<file path="src/rtl/qspi_pkg.sv">
// Shared definitions for the QSPI request arbiter: FSM encoding and field widths.
package qspi_pkg;

  localparam int INST_W     = 8;
  localparam int SIZE_W     = 8;
  localparam int DEF_ADDR_W = 24;

  typedef enum logic [1:0] {
    IDLE      = 2'd0,
    REQ       = 2'd1,
    WAIT_DONE = 2'd2
  } arb_state_e;

endpackage

</file>
<file path="src/rtl/qspi_rr_pick.sv">
// Rotating-priority picker: returns the first set bit of valid_i at or after
// ptr_i, wrapping modulo NUM_CH (NUM_CH need not be a power of two).
module qspi_rr_pick #(
  parameter int NUM_CH = 2,
  parameter int PTR_W  = $clog2(NUM_CH)
) (
  input  logic [NUM_CH-1:0] valid_i,
  input  logic [PTR_W-1:0]  ptr_i,
  output logic [PTR_W-1:0]  winner_o,
  output logic              any_o
);

  logic [NUM_CH-1:0] rot;
  logic [PTR_W-1:0]  off;
  logic [PTR_W:0]    sum;

  // rot[i] is the channel i positions past the pointer
  always_comb begin
    rot = '0;
    for (int j = 0; j < NUM_CH; j++) begin
      if (ptr_i == PTR_W'(j)) begin
        for (int i = 0; i < NUM_CH; i++) begin
          rot[i] = valid_i[(i + j) % NUM_CH];
        end
      end
    end
  end

  always_comb begin
    off = '0;
    for (int i = NUM_CH - 1; i >= 0; i--) begin
      if (rot[i]) begin
        off = PTR_W'(i);
      end
    end
  end

  always_comb begin
    sum = {1'b0, ptr_i} + {1'b0, off};
    if (sum >= (PTR_W + 1)'(NUM_CH)) begin
      sum = sum - (PTR_W + 1)'(NUM_CH);
    end
  end

  assign winner_o = sum[PTR_W-1:0];
  assign any_o    = |valid_i;

endmodule

</file>
<file path="src/rtl/qspi_req_arbiter.sv">
// Round-robin arbiter granting one of NUM_CH request channels to the QSPI control level.
// Optional watchdog abort enabled with `define QSPI_ARB_TIMEOUT_EN.
module qspi_req_arbiter
  import qspi_pkg::*;
#(
  parameter int NUM_CH      = 2,
  parameter int ADDR_W      = DEF_ADDR_W,
  parameter int TIMEOUT_CYC = 1024
) (
  input  logic                       clock,
  input  logic                       reset,
  input  logic [NUM_CH-1:0]          io_req_valid,
  output logic [NUM_CH-1:0]          io_req_ready,
  input  logic [NUM_CH*INST_W-1:0]   io_req_inst,
  input  logic [NUM_CH*ADDR_W-1:0]   io_req_addr,
  input  logic [NUM_CH*SIZE_W-1:0]   io_req_data_size,
  input  logic [NUM_CH*SIZE_W-1:0]   io_req_data_burstlen,
  output logic                       io_ctrl_req_valid,
  input  logic                       io_ctrl_req_ready,
  output logic [INST_W-1:0]          io_ctrl_req_inst,
  output logic [ADDR_W-1:0]          io_ctrl_req_addr,
  output logic [SIZE_W-1:0]          io_ctrl_req_data_size,
  output logic [SIZE_W-1:0]          io_ctrl_req_data_burstlen,
  input  logic                       io_ctrl_done,
  output logic [$clog2(NUM_CH)-1:0]  io_grant_id,
  output logic                       io_busy,
  output logic                       io_timeout
);

  localparam int PTR_W = $clog2(NUM_CH);

  arb_state_e        state_q;
  logic [PTR_W-1:0]  rr_ptr_q;
  logic [PTR_W-1:0]  rr_ptr_d;
  logic [PTR_W-1:0]  grant_q;
  logic [INST_W-1:0] inst_q;
  logic [ADDR_W-1:0] addr_q;
  logic [SIZE_W-1:0] size_q;
  logic [SIZE_W-1:0] burst_q;
  logic              valid_q;
  logic              busy_q;
  logic              timeout_q;

  logic [PTR_W-1:0]  win;
  logic              any;
  logic              expire;

  qspi_rr_pick #(
    .NUM_CH (NUM_CH),
    .PTR_W  (PTR_W)
  ) u_pick (
    .valid_i  (io_req_valid),
    .ptr_i    (rr_ptr_q),
    .winner_o (win),
    .any_o    (any)
  );

  assign rr_ptr_d = (win == PTR_W'(NUM_CH - 1)) ? '0 : win + 1'b1;

  // Accept is combinational so the winning channel sees ready in its request cycle
  always_comb begin
    io_req_ready = '0;
    for (int i = 0; i < NUM_CH; i++) begin
      io_req_ready[i] = !reset && (state_q == IDLE) && any && (win == PTR_W'(i));
    end
  end

`ifdef QSPI_ARB_TIMEOUT_EN
  localparam int CNT_W = (TIMEOUT_CYC > 2) ? $clog2(TIMEOUT_CYC) : 1;
  logic [CNT_W-1:0] cnt_q;

  // Held at zero while idle, so it starts from zero on entry to REQ
  always_ff @(posedge clock) begin
    if (reset || state_q == IDLE) begin
      cnt_q <= '0;
    end else begin
      cnt_q <= cnt_q + 1'b1;
    end
  end

  assign expire = (state_q != IDLE) && (cnt_q == CNT_W'(TIMEOUT_CYC - 1));
`else
  localparam int timeout_unused = TIMEOUT_CYC;
  assign expire = 1'b0;
`endif

  always_ff @(posedge clock) begin
    if (reset) begin
      state_q   <= IDLE;
      rr_ptr_q  <= '0;
      grant_q   <= '0;
      inst_q    <= '0;
      addr_q    <= '0;
      size_q    <= '0;
      burst_q   <= '0;
      valid_q   <= 1'b0;
      busy_q    <= 1'b0;
      timeout_q <= 1'b0;
    end else begin
      timeout_q <= 1'b0;
      case (state_q)
        IDLE: begin
          if (any) begin
            inst_q   <= io_req_inst[win*INST_W +: INST_W];
            addr_q   <= io_req_addr[win*ADDR_W +: ADDR_W];
            size_q   <= io_req_data_size[win*SIZE_W +: SIZE_W];
            burst_q  <= io_req_data_burstlen[win*SIZE_W +: SIZE_W];
            grant_q  <= win;
            rr_ptr_q <= rr_ptr_d;
            valid_q  <= 1'b1;
            busy_q   <= 1'b1;
            state_q  <= REQ;
          end
        end
        REQ: begin
          if (expire) begin
            valid_q   <= 1'b0;
            busy_q    <= 1'b0;
            timeout_q <= 1'b1;
            state_q   <= IDLE;
          end else if (io_ctrl_req_ready) begin
            valid_q <= 1'b0;
            state_q <= WAIT_DONE;
          end
        end
        // A done pulse on the expiry cycle completes normally
        WAIT_DONE: begin
          if (io_ctrl_done) begin
            busy_q  <= 1'b0;
            state_q <= IDLE;
          end else if (expire) begin
            busy_q    <= 1'b0;
            timeout_q <= 1'b1;
            state_q   <= IDLE;
          end
        end
        default: begin
          valid_q <= 1'b0;
          busy_q  <= 1'b0;
          state_q <= IDLE;
        end
      endcase
    end
  end

  assign io_ctrl_req_valid         = valid_q;
  assign io_ctrl_req_inst          = inst_q;
  assign io_ctrl_req_addr          = addr_q;
  assign io_ctrl_req_data_size     = size_q;
  assign io_ctrl_req_data_burstlen = burst_q;
  assign io_grant_id               = grant_q;
  assign io_busy                   = busy_q;
  assign io_timeout                = timeout_q;

endmodule
</file>
<file path="config.mk">
export PLATFORM = ihp-sg13g2
export DESIGN_NAME = qspi_req_arbiter
export DESIGN_NICKNAME = d
export VERILOG_FILES = /design/src/rtl/qspi_pkg.sv /design/src/rtl/qspi_rr_pick.sv /design/src/rtl/qspi_req_arbiter.sv
export SDC_FILE = /design/constraint.sdc
export NUM_CORES = 1
export LEC_CHECK = 0
export BUFFER_PORTS_ARGS = -buffer_cell sg13g2_buf_4
export CORE_UTILIZATION = 35
export DETAILED_ROUTE_END_ITERATION = 10
export SYNTH_ARGS = -nofsm -noshare
export SYNTH_HDL_FRONTEND = slang
export SYNTH_HIERARCHICAL = 1
export SYNTH_SLANG_ARGS = --single-unit
</file>
<file path="constraint.sdc">
create_clock -name clock -period 2.3 [get_ports clock]
set_input_delay 0.23 -clock clock [delete_from_list [all_inputs] [get_ports clock]]
set_output_delay 0.23 -clock clock [all_outputs]
set_load 0.005 [all_outputs]
</file>
==> impl_metrics.json, run 1 <==
{
  "rsz0062_at_grt": "no",
  "required_ns": 2.07,
  "diodes": 0,
  "worst_hold_path_type": "input pin to flip-flop",
  "cts_sinks": 54,
  "drt_pass1_iterations": 4,
  "clk_latency_ns": 0.23,
  "critPathKind": "flip-flop to output pin",
  "clock_path_buffers": 2,
  "post_synth.cell_area_avg_um2": 17.2,
  "port_buffers": 154,
  "antenna_found_initial": 0,
  "yosysTopAreaCellShare_pct": 51.1,
  "final_util_pct": 56.0,
  "maxSlewViolCount": 0,
  "remaining_drc_errors": 0,
  "maxSlewHeadroom_pct": 85.1,
  "min_period_ns": 1.47,
  "routed-wl-metal3_mm": 5.62,
  "r2r_slack_ns": 0.94,
  "drive_gt1_share_pct": 32.3,
  "grt_pass1_vias": 2883,
  "grt_pass1_wl_mm": 19.1,
  "cts-root-buf": "buf_4",
  "seqPwrFrac_pct": 63.2,
  "fillCellCount": 770,
  "core_um2": 14200,
  "h-tree-depth": 3,
  "max_slew.worst_pin.slew_ns": 0.374,
  "cts_buffers": 9,
  "drv_fanout": 0,
  "pin_count": 156,
  "synth_cell_types": 21,
  "die_h_um": 157,
  "cp-start-kind": "flip-flop",
  "dr_wl_metal4_um": 8,
  "num_vias": 2510,
  "ant_nets": 0,
  "die-area_um2": 24500,
  "ys_ff_latch": 54,
  "clk_pin_slew_worst_paths_ns": 0.05,
  "whs_ns": 0.146,
  "wl_per_cell_um": 24.2,
  "synth_cells": 300,
  "clkPwrFrac_pct": 15.2,
  "hpwl_mm": 10.9,
  "maxCapViolations": 0,
  "highest_layer": "Metal4",
  "period_share_pct": 64.1,
  "vdd_drop_max_mv": 9.41,
  "max_clock_freq_mhz": 679,
  "p_int_uw": 1840,
  "taps": 0,
  "viasPerCell": 4.77,
  "drt_iter0_drc": 58,
  "area_growth_pct": 53.4,
  "yosysWarnings": 4,
  "outcome": "finished, final reports clean",
  "power.density_nw_per_um2": 285,
  "rows": 31,
  "p_switching_uw": 422,
  "start_util_pct": 36.5,
  "finalSetupTns_ns": 0,
  "leakagePower_uw": 0.451,
  "hold_buffers": 0,
  "synth_area_um2": 5170,
  "synthTopCellsByArea": "dfrbpq_1, mux2_1, o21ai_1, nand3_1, inv_1",
  "pwr-share-comb_pct": 21.6,
  "die_w_um": 157,
  "grt-ovfl-total": 0,
  "post-cts-setup-buffers": 0,
  "hold_viol": 0,
  "p_sw_share_pct": 18.7,
  "metal2_length_mm": 7.10,
  "cts_tree": "done",
  "cp-end-kind": "output pin",
  "skew_ns": 0.00714,
  "gp_congestion": 0.550,
  "seq_area_frac_synth_pct": 51.1,
  "crit_arrival_ns": 1.24,
  "yosys.area.top_type": "dfrbpq_1",
  "setup_viol": 0,
  "nNetsFinal": 628,
  "cp_max_fo": 7,
  "grt_use_total_pct": 6.99,
  "cts_resized": 0,
  "grt_max_degree": 9,
  "wirelength_mm": 12.7
}
-- layout make-up --
cell class / instances / area [um2] / share of cell area (%)
clock buffer: 9 / 131 / 1.65
clock inverter: 2 / 10.9 / 0.137
inverter: 50 / 272 / 3.43
multi-input combinational: 170 / 1990 / 25.1
sequential: 54 / 2650 / 33.3
tie: 55 / 399 / 5.03
timing repair buffer: 186 / 2490 / 31.3
-- stage by stage --
stage                     power [uW]  std cells  instance area [um2]  setup slack [ns]
after floorplan                 1670        353                 5560              1.25
after global placement          1930        515                 7800             0.856
after detailed placement        1940        515                 7800             0.817
after CTS                       2290        526                 7940             0.773
after global routing            2360        526                 7940             0.661
final                           2260        526                 7940             0.826
-- path summary, 6_finish.rpt --
check,startpoint,endpoint,depth (start not counted)
setup reg to reg,state_q[1],io_ctrl_req_addr[15],6
hold reg to reg,io_ctrl_req_data_size[0],io_ctrl_req_data_size[0],2
hold / removal,reset,io_busy,2
setup / recovery,rr_ptr_q,io_req_ready[1],5
-- worst max-delay path, cell delays in order, from the launching register on --
cell,delay [ns]
dfrbpq_1,0.21
nor2_2,0.04
o21ai_1,0.30
buf_4,0.23
and3_1,0.13
buf_4,0.10
-- flip-flops by register name, indices dropped and copies added, names as in the netlist --
signal                     cells
io_ctrl_req_data_burstlen      8
state_q                        2
io_ctrl_req_addr              24
rr_ptr_q                       1
io_busy                        1
io_grant_id                    1
io_ctrl_req_inst               8
io_ctrl_req_valid              1
io_ctrl_req_data_size          8
-- kinds of logic after synthesis --
| family | share of synthesized area [%] |
|---|---|
| other | 0.281 |
| AO/OA/AOI/OAI | 10.2 |
| AND/OR/NAND/NOR | 11.2 |
| multiplexers | 17.2 |
| flip-flops | 51.1 |
| buffers and inverters | 10.1 |
-- Yosys cell counts --
cell type	instances
a21oi_1	3
mux2_1	49
tiehi	1
a22oi_1	1
buf_2	10
nand2_1	3
tielo	1
or2_2	1
nor2_1	4
buf_8	3
nor2b_1	5
buf_4	1
a21o_1	2
nand3_1	48
and3_1	1
dfrbpq_1	54
inv_1	50
nor2_2	1
buf_1	10
o21ai_1	51
nor2b_2	1
-- power by group through the flow --
| stage | registers [uW] | logic [uW] | clock network [uW] |
|---|---|---|---|
| CTS | 1430 | 496 | 365 |
| detailed placement | 1450 | 494 | 0 |
| global placement | 1440 | 491 | 0 |
| finish | 1430 | 488 | 344 |
| global route | 1430 | 538 | 395 |
| floorplan | 1440 | 235 | 0 |
-- layer usage --
| layer | global-route usage (%) | vias to the layer above |
|---|---|---|
| Metal1 | - | 1435 |
| Metal2 | 17.4 | 1071 |
| Metal3 | 11.2 | 4 |
| Metal4 | 0 | 0 |
| Metal5 | 0 | - |
-- layout by cell type (no fill, tap or decap), types with 2 or more instances in the layout --
cell type / instances
dfrbpq_1: 54
nand3_1: 48
nor2_1: 4
a21oi_1: 3
tiehi: 54
o21ai_1: 51
nor2b_1: 5
nand2_1: 3
buf_4: 165
inv_1: 52
mux2_1: 49
a21o_1: 2
buf_1: 28
buf_2: 2
(Power assumes the default switching activity.)
==> run 2: changes to the inputs <==
- ABC_AREA: unset -> 1
- clock period: 2.3 -> 1.27 ns (I/O delays scaled with it)
==> run 2 against run 1 <==
  * Synthesized area up 3.2%
  * Largest power group unchanged
  * Largest cell class unchanged
  * Clock power is 81% higher
  * Sequential share of layout area decreased by 0.86 points
  * Core utilization fell by 1.1 points
==> impl_metrics.json, run 2 <==
{
  "wirelength_mm": 13.0,
  "diodes": 0,
  "whs_endpoint": "state_q[1]",
  "yosys.area.top_type": "dfrbpq_1",
  "final_cell_mix": "buf_4, nand2_1, tiehi, dfrbpq_1, mux2_1",
  "min_period_ns": 1.15,
  "maxSlewViolCount": 0,
  "ys_ff_latch": 54,
  "setup_viol": 0,
  "nNetsFinal": 642,
  "max_slew.worst_pin.slew_ns": 0.214,
  "cts_sinks": 54,
  "grt_max_degree": 9,
  "hold_depth": 3,
  "required_ns": 1.14,
  "cp-start-kind": "flip-flop",
  "antenna_found_initial": 0,
  "crit_chain": "inv_4, nand3_1, buf_2, nor2b_1, nand2_1, inv_1, buf_4",
  "die-area_um2": 25100,
  "drv_fanout": 0,
  "hold_viol": 0,
  "taps": 0,
  "die_w_um": 159,
  "cts_buffers": 9,
  "finalSetupTns_ns": 0,
  "area_growth_pct": 52.7,
  "r2r_slack_ns": 0.14,
  "fillCellCount": 854,
  "start_util_pct": 35.9,
  "cts-root-buf": "buf_4",
  "timing.rr.start": "state_q[1]",
  "grt-ovfl-total": 0,
  "seq_area_frac_synth_pct": 49.5,
  "pin_count": 156,
  "clk_latency_ns": 0.23,
  "cpPeakStageDelay_ns": 0.23,
  "clock_path_buffers": 2,
  "drive_gt1_share_pct": 37.2,
  "worst-r2r-cell-count": 7,
  "placed_area_um2": 8000,
  "synth_cells": 307,
  "clk_pin_slew_worst_paths_ns": 0.05,
  "whs_ns": 0.0961,
  "period_share_pct": 90.6,
  "final_common_cell": "buf_4",
  "hpwl_mm": 11.3,
  "crit_arrival_ns": 1.02,
  "grt_pass1_wl_mm": 20.2,
  "drt_iter0_drc": 72,
  "ant_nets": 0,
  "final_area_um2": 8150,
  "critPathKind": "flip-flop to output pin",
  "ys_top_cells_by_count": "nand2_1, dfrbpq_1, mux2_1",
  "max_clock_freq_mhz": 869,
  "post_synth.cell_area_avg_um2": 17.4,
  "maxCapViolations": 0,
  "rsz0062_at_grt": "no",
  "worst_hold_path_type": "input pin to flip-flop",
  "synthTopCellsByArea": "dfrbpq_1, mux2_1, nand2_1, a21oi_1, nand2_2",
  "worstHoldStart": "io_ctrl_req_ready",
  "remaining_drc_errors": 0,
  "core_um2": 14900,
  "cp_max_fo": 8,
  "vdd_drop_max_mv": 6.69,
  "rows": 32,
  "num_vias": 2575,
  "drt_pass1_iterations": 6,
  "synth_area_um2": 5340,
  "wl_per_cell_um": 24.0,
  "yosysWarnings": 4,
  "synth_cell_types": 22,
  "leakagePower_uw": 0.476,
  "die_h_um": 159,
  "largest_register_ffs": 24,
  "outcome": "finished, final reports clean",
  "synth_most_common_cell": "nand2_1",
  "cts_tree": "done",
  "synth_flop_cell": "dfrbpq_1",
  "grt_pass1_vias": 2947,
  "power.density_nw_per_um2": 495,
  "maxSlewHeadroom_pct": 91.5,
  "yosysTopAreaCellShare_pct": 49.5,
  "viasPerCell": 4.77,
  "cp-end-kind": "output pin",
  "gp_congestion": 0.561,
  "port_buffers": 154,
  "reg2reg_to": "io_ctrl_req_data_size[3]",
  "grt_use_total_pct": 7.01,
  "h-tree-depth": 3,
  "skew_ns": 0.00224,
  "cpMaxStageDelayCell": "dfrbpq_1"
}
[run 2: cell count changes in the layout (fill, tap and decap cells not counted), sizes merged]
| cell | before | now |
|---|---|---|
| a21o | 2 | 0 |
| and3 | 1 | 0 |
| nand3 | 48 | 6 |
| nor2 | 5 | 3 |
| buf | 195 | 202 |
| nor2b | 6 | 1 |
| a22oi | 1 | 0 |
| mux2 | 49 | 48 |
| o21ai | 51 | 1 |
| a21oi | 3 | 53 |
| inv | 52 | 9 |
| nand2 | 3 | 107 |
[run 2: report_power, final]
part	switching [uW]	internal, uW	total [uW]
Sequential	60.5	2490	2550
Combinational	343	525	868
Clock	354	266	621
Total	758	3280	4040
[run 2: worst max-delay path: cells and delay by family (launching register included)]
kind / cells / cell delay, ns
buf+inv: 4 / 0.32
simple gates: 3 / 0.25
flops: 1 / 0.23
[run 2: stage by stage]
| step | total power (uW) | worst slack (ns) | utilization (%) | instances |
|---|---|---|---|---|
| finish | 4040 | 0.119 | 54.9 | 540 |
| global route | 4230 | 0.0225 | 54.9 | 540 |
| CTS | 4090 | 0.0626 | 54.8 | 540 |
| detailed placement | 3460 | 0.130 | 53.8 | 528 |
| global placement | 3440 | 0.162 | 53.8 | 528 |
| floorplan | 3000 | 0.344 | - | 360 |
[run 2: area by class of cell]
cell class	instances	area, um2	share of cell area, %
inverters	7	50.8	0.623
repair buffers	193	2590	31.7
flip-flops and latches	54	2650	32.5
multi-input cells	220	2330	28.5
clock inverters	2	10.9	0.134
tie cells	55	399	4.90
clock buffers	9	131	1.60
[run 2: layer usage]
layer,up-vias,wire (um),GRT usage (%)
Metal1,1463,-,-
Metal2,1097,6960,16.9
Metal3,15,5930,11.7
Metal4,0,64,0
Metal5,-,0,0
[run 2: repair_timing]
| action | CTS | global route |
|---|---|---|
| gates resized for setup | 1 | 1 |
| setup buffers | 1 | 0 |
| endpoints found under the setup margin | 2 | 2 |
| hold buffers | 0 | 0 |
| pin swaps | 1 | 0 |
[run 2: cells by family after synthesis]
group / after synthesis / share of synthesized area (%)
and+or+nand+nor: 118 / 17.4
AOI/OAI and AO/OA: 54 / 9.89
DFF: 54 / 49.5
muxes: 48 / 16.3
buffers and inverters: 31 / 6.59
other: 2 / 0.272
[run 2: worst max path at each step]
stage	startpoint	slack, ns	endpoint	cells past startpoint
finish	state_q[1]	0.12	io_req_ready[1]	7
CTS	rr_ptr_q	0.06	io_req_ready[1]	7
global placement	io_req_valid[0]	0.16	io_ctrl_req_data_burstlen[3]	7
detailed placement	io_req_valid[0]	0.13	io_ctrl_req_data_burstlen[3]	7
global route	rr_ptr_q	0.02	io_req_ready[0]	8
floorplan	rr_ptr_q	0.34	io_ctrl_req_addr[15]	7
==> run 3: changes to the inputs <==
- RECOVER_POWER: unset -> 25
- clock period: 1.27 -> 1 ns (I/O delays scaled with it)
==> run 3 against run 2 <==
  * The run now ends with negative setup slack unresolved
  * Worst hold slack worse by 0.028 ns
  * First-iteration DRC count increased by 15%
  * Sequential power rose by 26%
  * Critical path type unchanged
  * Critical endpoint unchanged
  * Largest cell class is now buffers
  * Largest power group unchanged
  * Highest routed layer unchanged
==> impl_metrics.json, run 3 (same netlist as run 2, synthesis figures left out) <==
{
  "clock_path_buffers": 2,
  "final_cell_mix": "buf_4, nand2_1, tiehi, dfrbpq_1, mux2_1",
  "crit_arrival_ns": 0.93,
  "pwr-share-comb_pct": 24.5,
  "grt_pass1_wl_mm": 19.8,
  "cts_sinks": 54,
  "skew_ns": 0.00291,
  "h-tree-depth": 3,
  "die_w_um": 159,
  "period_share_pct": 103,
  "nNetsFinal": 659,
  "port_buffers": 154,
  "area_growth_pct": 62.4,
  "required_ns": 0.90,
  "grt-ovfl-total": 0,
  "hold_viol": 0,
  "die-area_um2": 25100,
  "clk_latency_ns": 0.23,
  "max_clock_freq_mhz": 971,
  "taps": 0,
  "power.density_nw_per_um2": 613,
  "core_um2": 14900,
  "drt_iter0_drc": 83,
  "viasPerCell": 4.79,
  "die_h_um": 159,
  "remaining_drc_errors": 0,
  "gp_congestion": 0.556,
  "critPathKind": "flip-flop to output pin",
  "start_util_pct": 35.9,
  "antenna_found_initial": 0,
  "fin_cells": 557,
  "p_int_uw": 4320,
  "seqPwrFrac_pct": 60.6,
  "worst_hold_path_type": "input pin to flip-flop",
  "min_period_ns": 1.03,
  "largest_register_ffs": 24,
  "setup_slack_ns": -0.0295,
  "placed_area_um2": 8200,
  "cp-start-kind": "flip-flop",
  "vdd_drop_max_mv": 11.1,
  "cts_tree": "done",
  "drv_fanout": 0,
  "maxSlewHeadroom_pct": 91.9,
  "ant_nets": 0,
  "grt_max_degree": 9,
  "clk_pin_slew_worst_paths_ns": 0.05,
  "leakagePower_uw": 0.459,
  "maxSlewViolCount": 0,
  "r2r_slack_ns": -0.03,
  "final_area_um2": 8670,
  "final_common_cell": "buf_4",
  "preCtsSetupSlack_ns": -0.101,
  "num_vias": 2666,
  "pin_count": 156,
  "final_util_pct": 58.3,
  "drive_gt1_share_pct": 38.8,
  "wl_per_cell_um": 23.6,
  "cp_max_fo": 4,
  "cts-root-buf": "buf_4",
  "rows": 32,
  "setup_viol": 19,
  "outcome": "complete, but fails checks",
  "dpl.cell_count": 533,
  "whs_ns": 0.0679,
  "clkPwrFrac_pct": 14.9,
  "rsz0062_at_grt": "yes",
  "grt_use_total_pct": 6.89,
  "violations": "negative setup slack",
  "maxCapViolations": 0,
  "grt_pass1_vias": 2917,
  "p_sw_share_pct": 18.7,
  "p_switching_uw": 997,
  "max_slew.worst_pin.slew_ns": 0.203,
  "cp-end-kind": "output pin",
  "drt_pass1_iterations": 4,
  "wirelength_mm": 13.2,
  "diodes": 0,
  "cts_buffers": 9,
  "hpwl_mm": 11.0
}
run 3: per-layer routing:
layer,track usage (%),up-vias,wire (um)
Metal4,0,0,43
Metal5,0,-,0
Metal3,11.0,12,5710
Metal1,-,1501,-
Metal2,17.4,1153,7410
run 3: power groups by stage:
stage | clock, uW | sequential [uW] | combinational (uW)
after global placement | 0 | 3260 | 1190
after global routing | 906 | 3240 | 1420
after CTS | 834 | 3230 | 1250
final | 791 | 3220 | 1310
after detailed placement | 0 | 3270 | 1200
after floorplan | 0 | 3260 | 560
run 3: worst paths after layout:
path	cells past startpoint	endpoint	from
max	7	io_req_ready[1]	rr_ptr_q
min	3	state_q[1]	io_ctrl_req_ready
max reg2reg	8	io_ctrl_req_addr[16]	rr_ptr_q
min reg2reg	2	io_ctrl_req_inst[0]	io_ctrl_req_inst[0]
run 3: layout make-up:
class	count	area, um2
clock buffers	9	131
clock inverters	2	10.9
fillers	800	6190
inverters	7	52.6
multi-input cells	220	2360
flip-flops and latches	54	2650
tie cells	55	399
repair buffers	210	3070
run 3: stage by stage:
stage          power (uW)  setup TNS (ns)
5_1_grt              5560           -1.95
3_5_place_dp         4470          -0.459
2_1_floorplan        3820               0
3_3_place_gp         4450               0
4_1_cts              5310          -0.367
6_report             5320          -0.188
run 3: repair_timing:
item	CTS	global route
resized for setup	13	17
hold buffers	0	1
endpoints found under the hold margin	0	2
setup endpoints to repair	23	49
setup buffers	8	4
pin swaps	2	3
run 3: critical path: stages, from the launching register on:
cell and delay (ns):
dfrbpq_2 0.21, nand2_2 0.05, a21oi_2 0.08, buf_8 0.09, nor2b_2 0.10, nand2_2 0.06
inv_2 0.04, buf_8 0.07
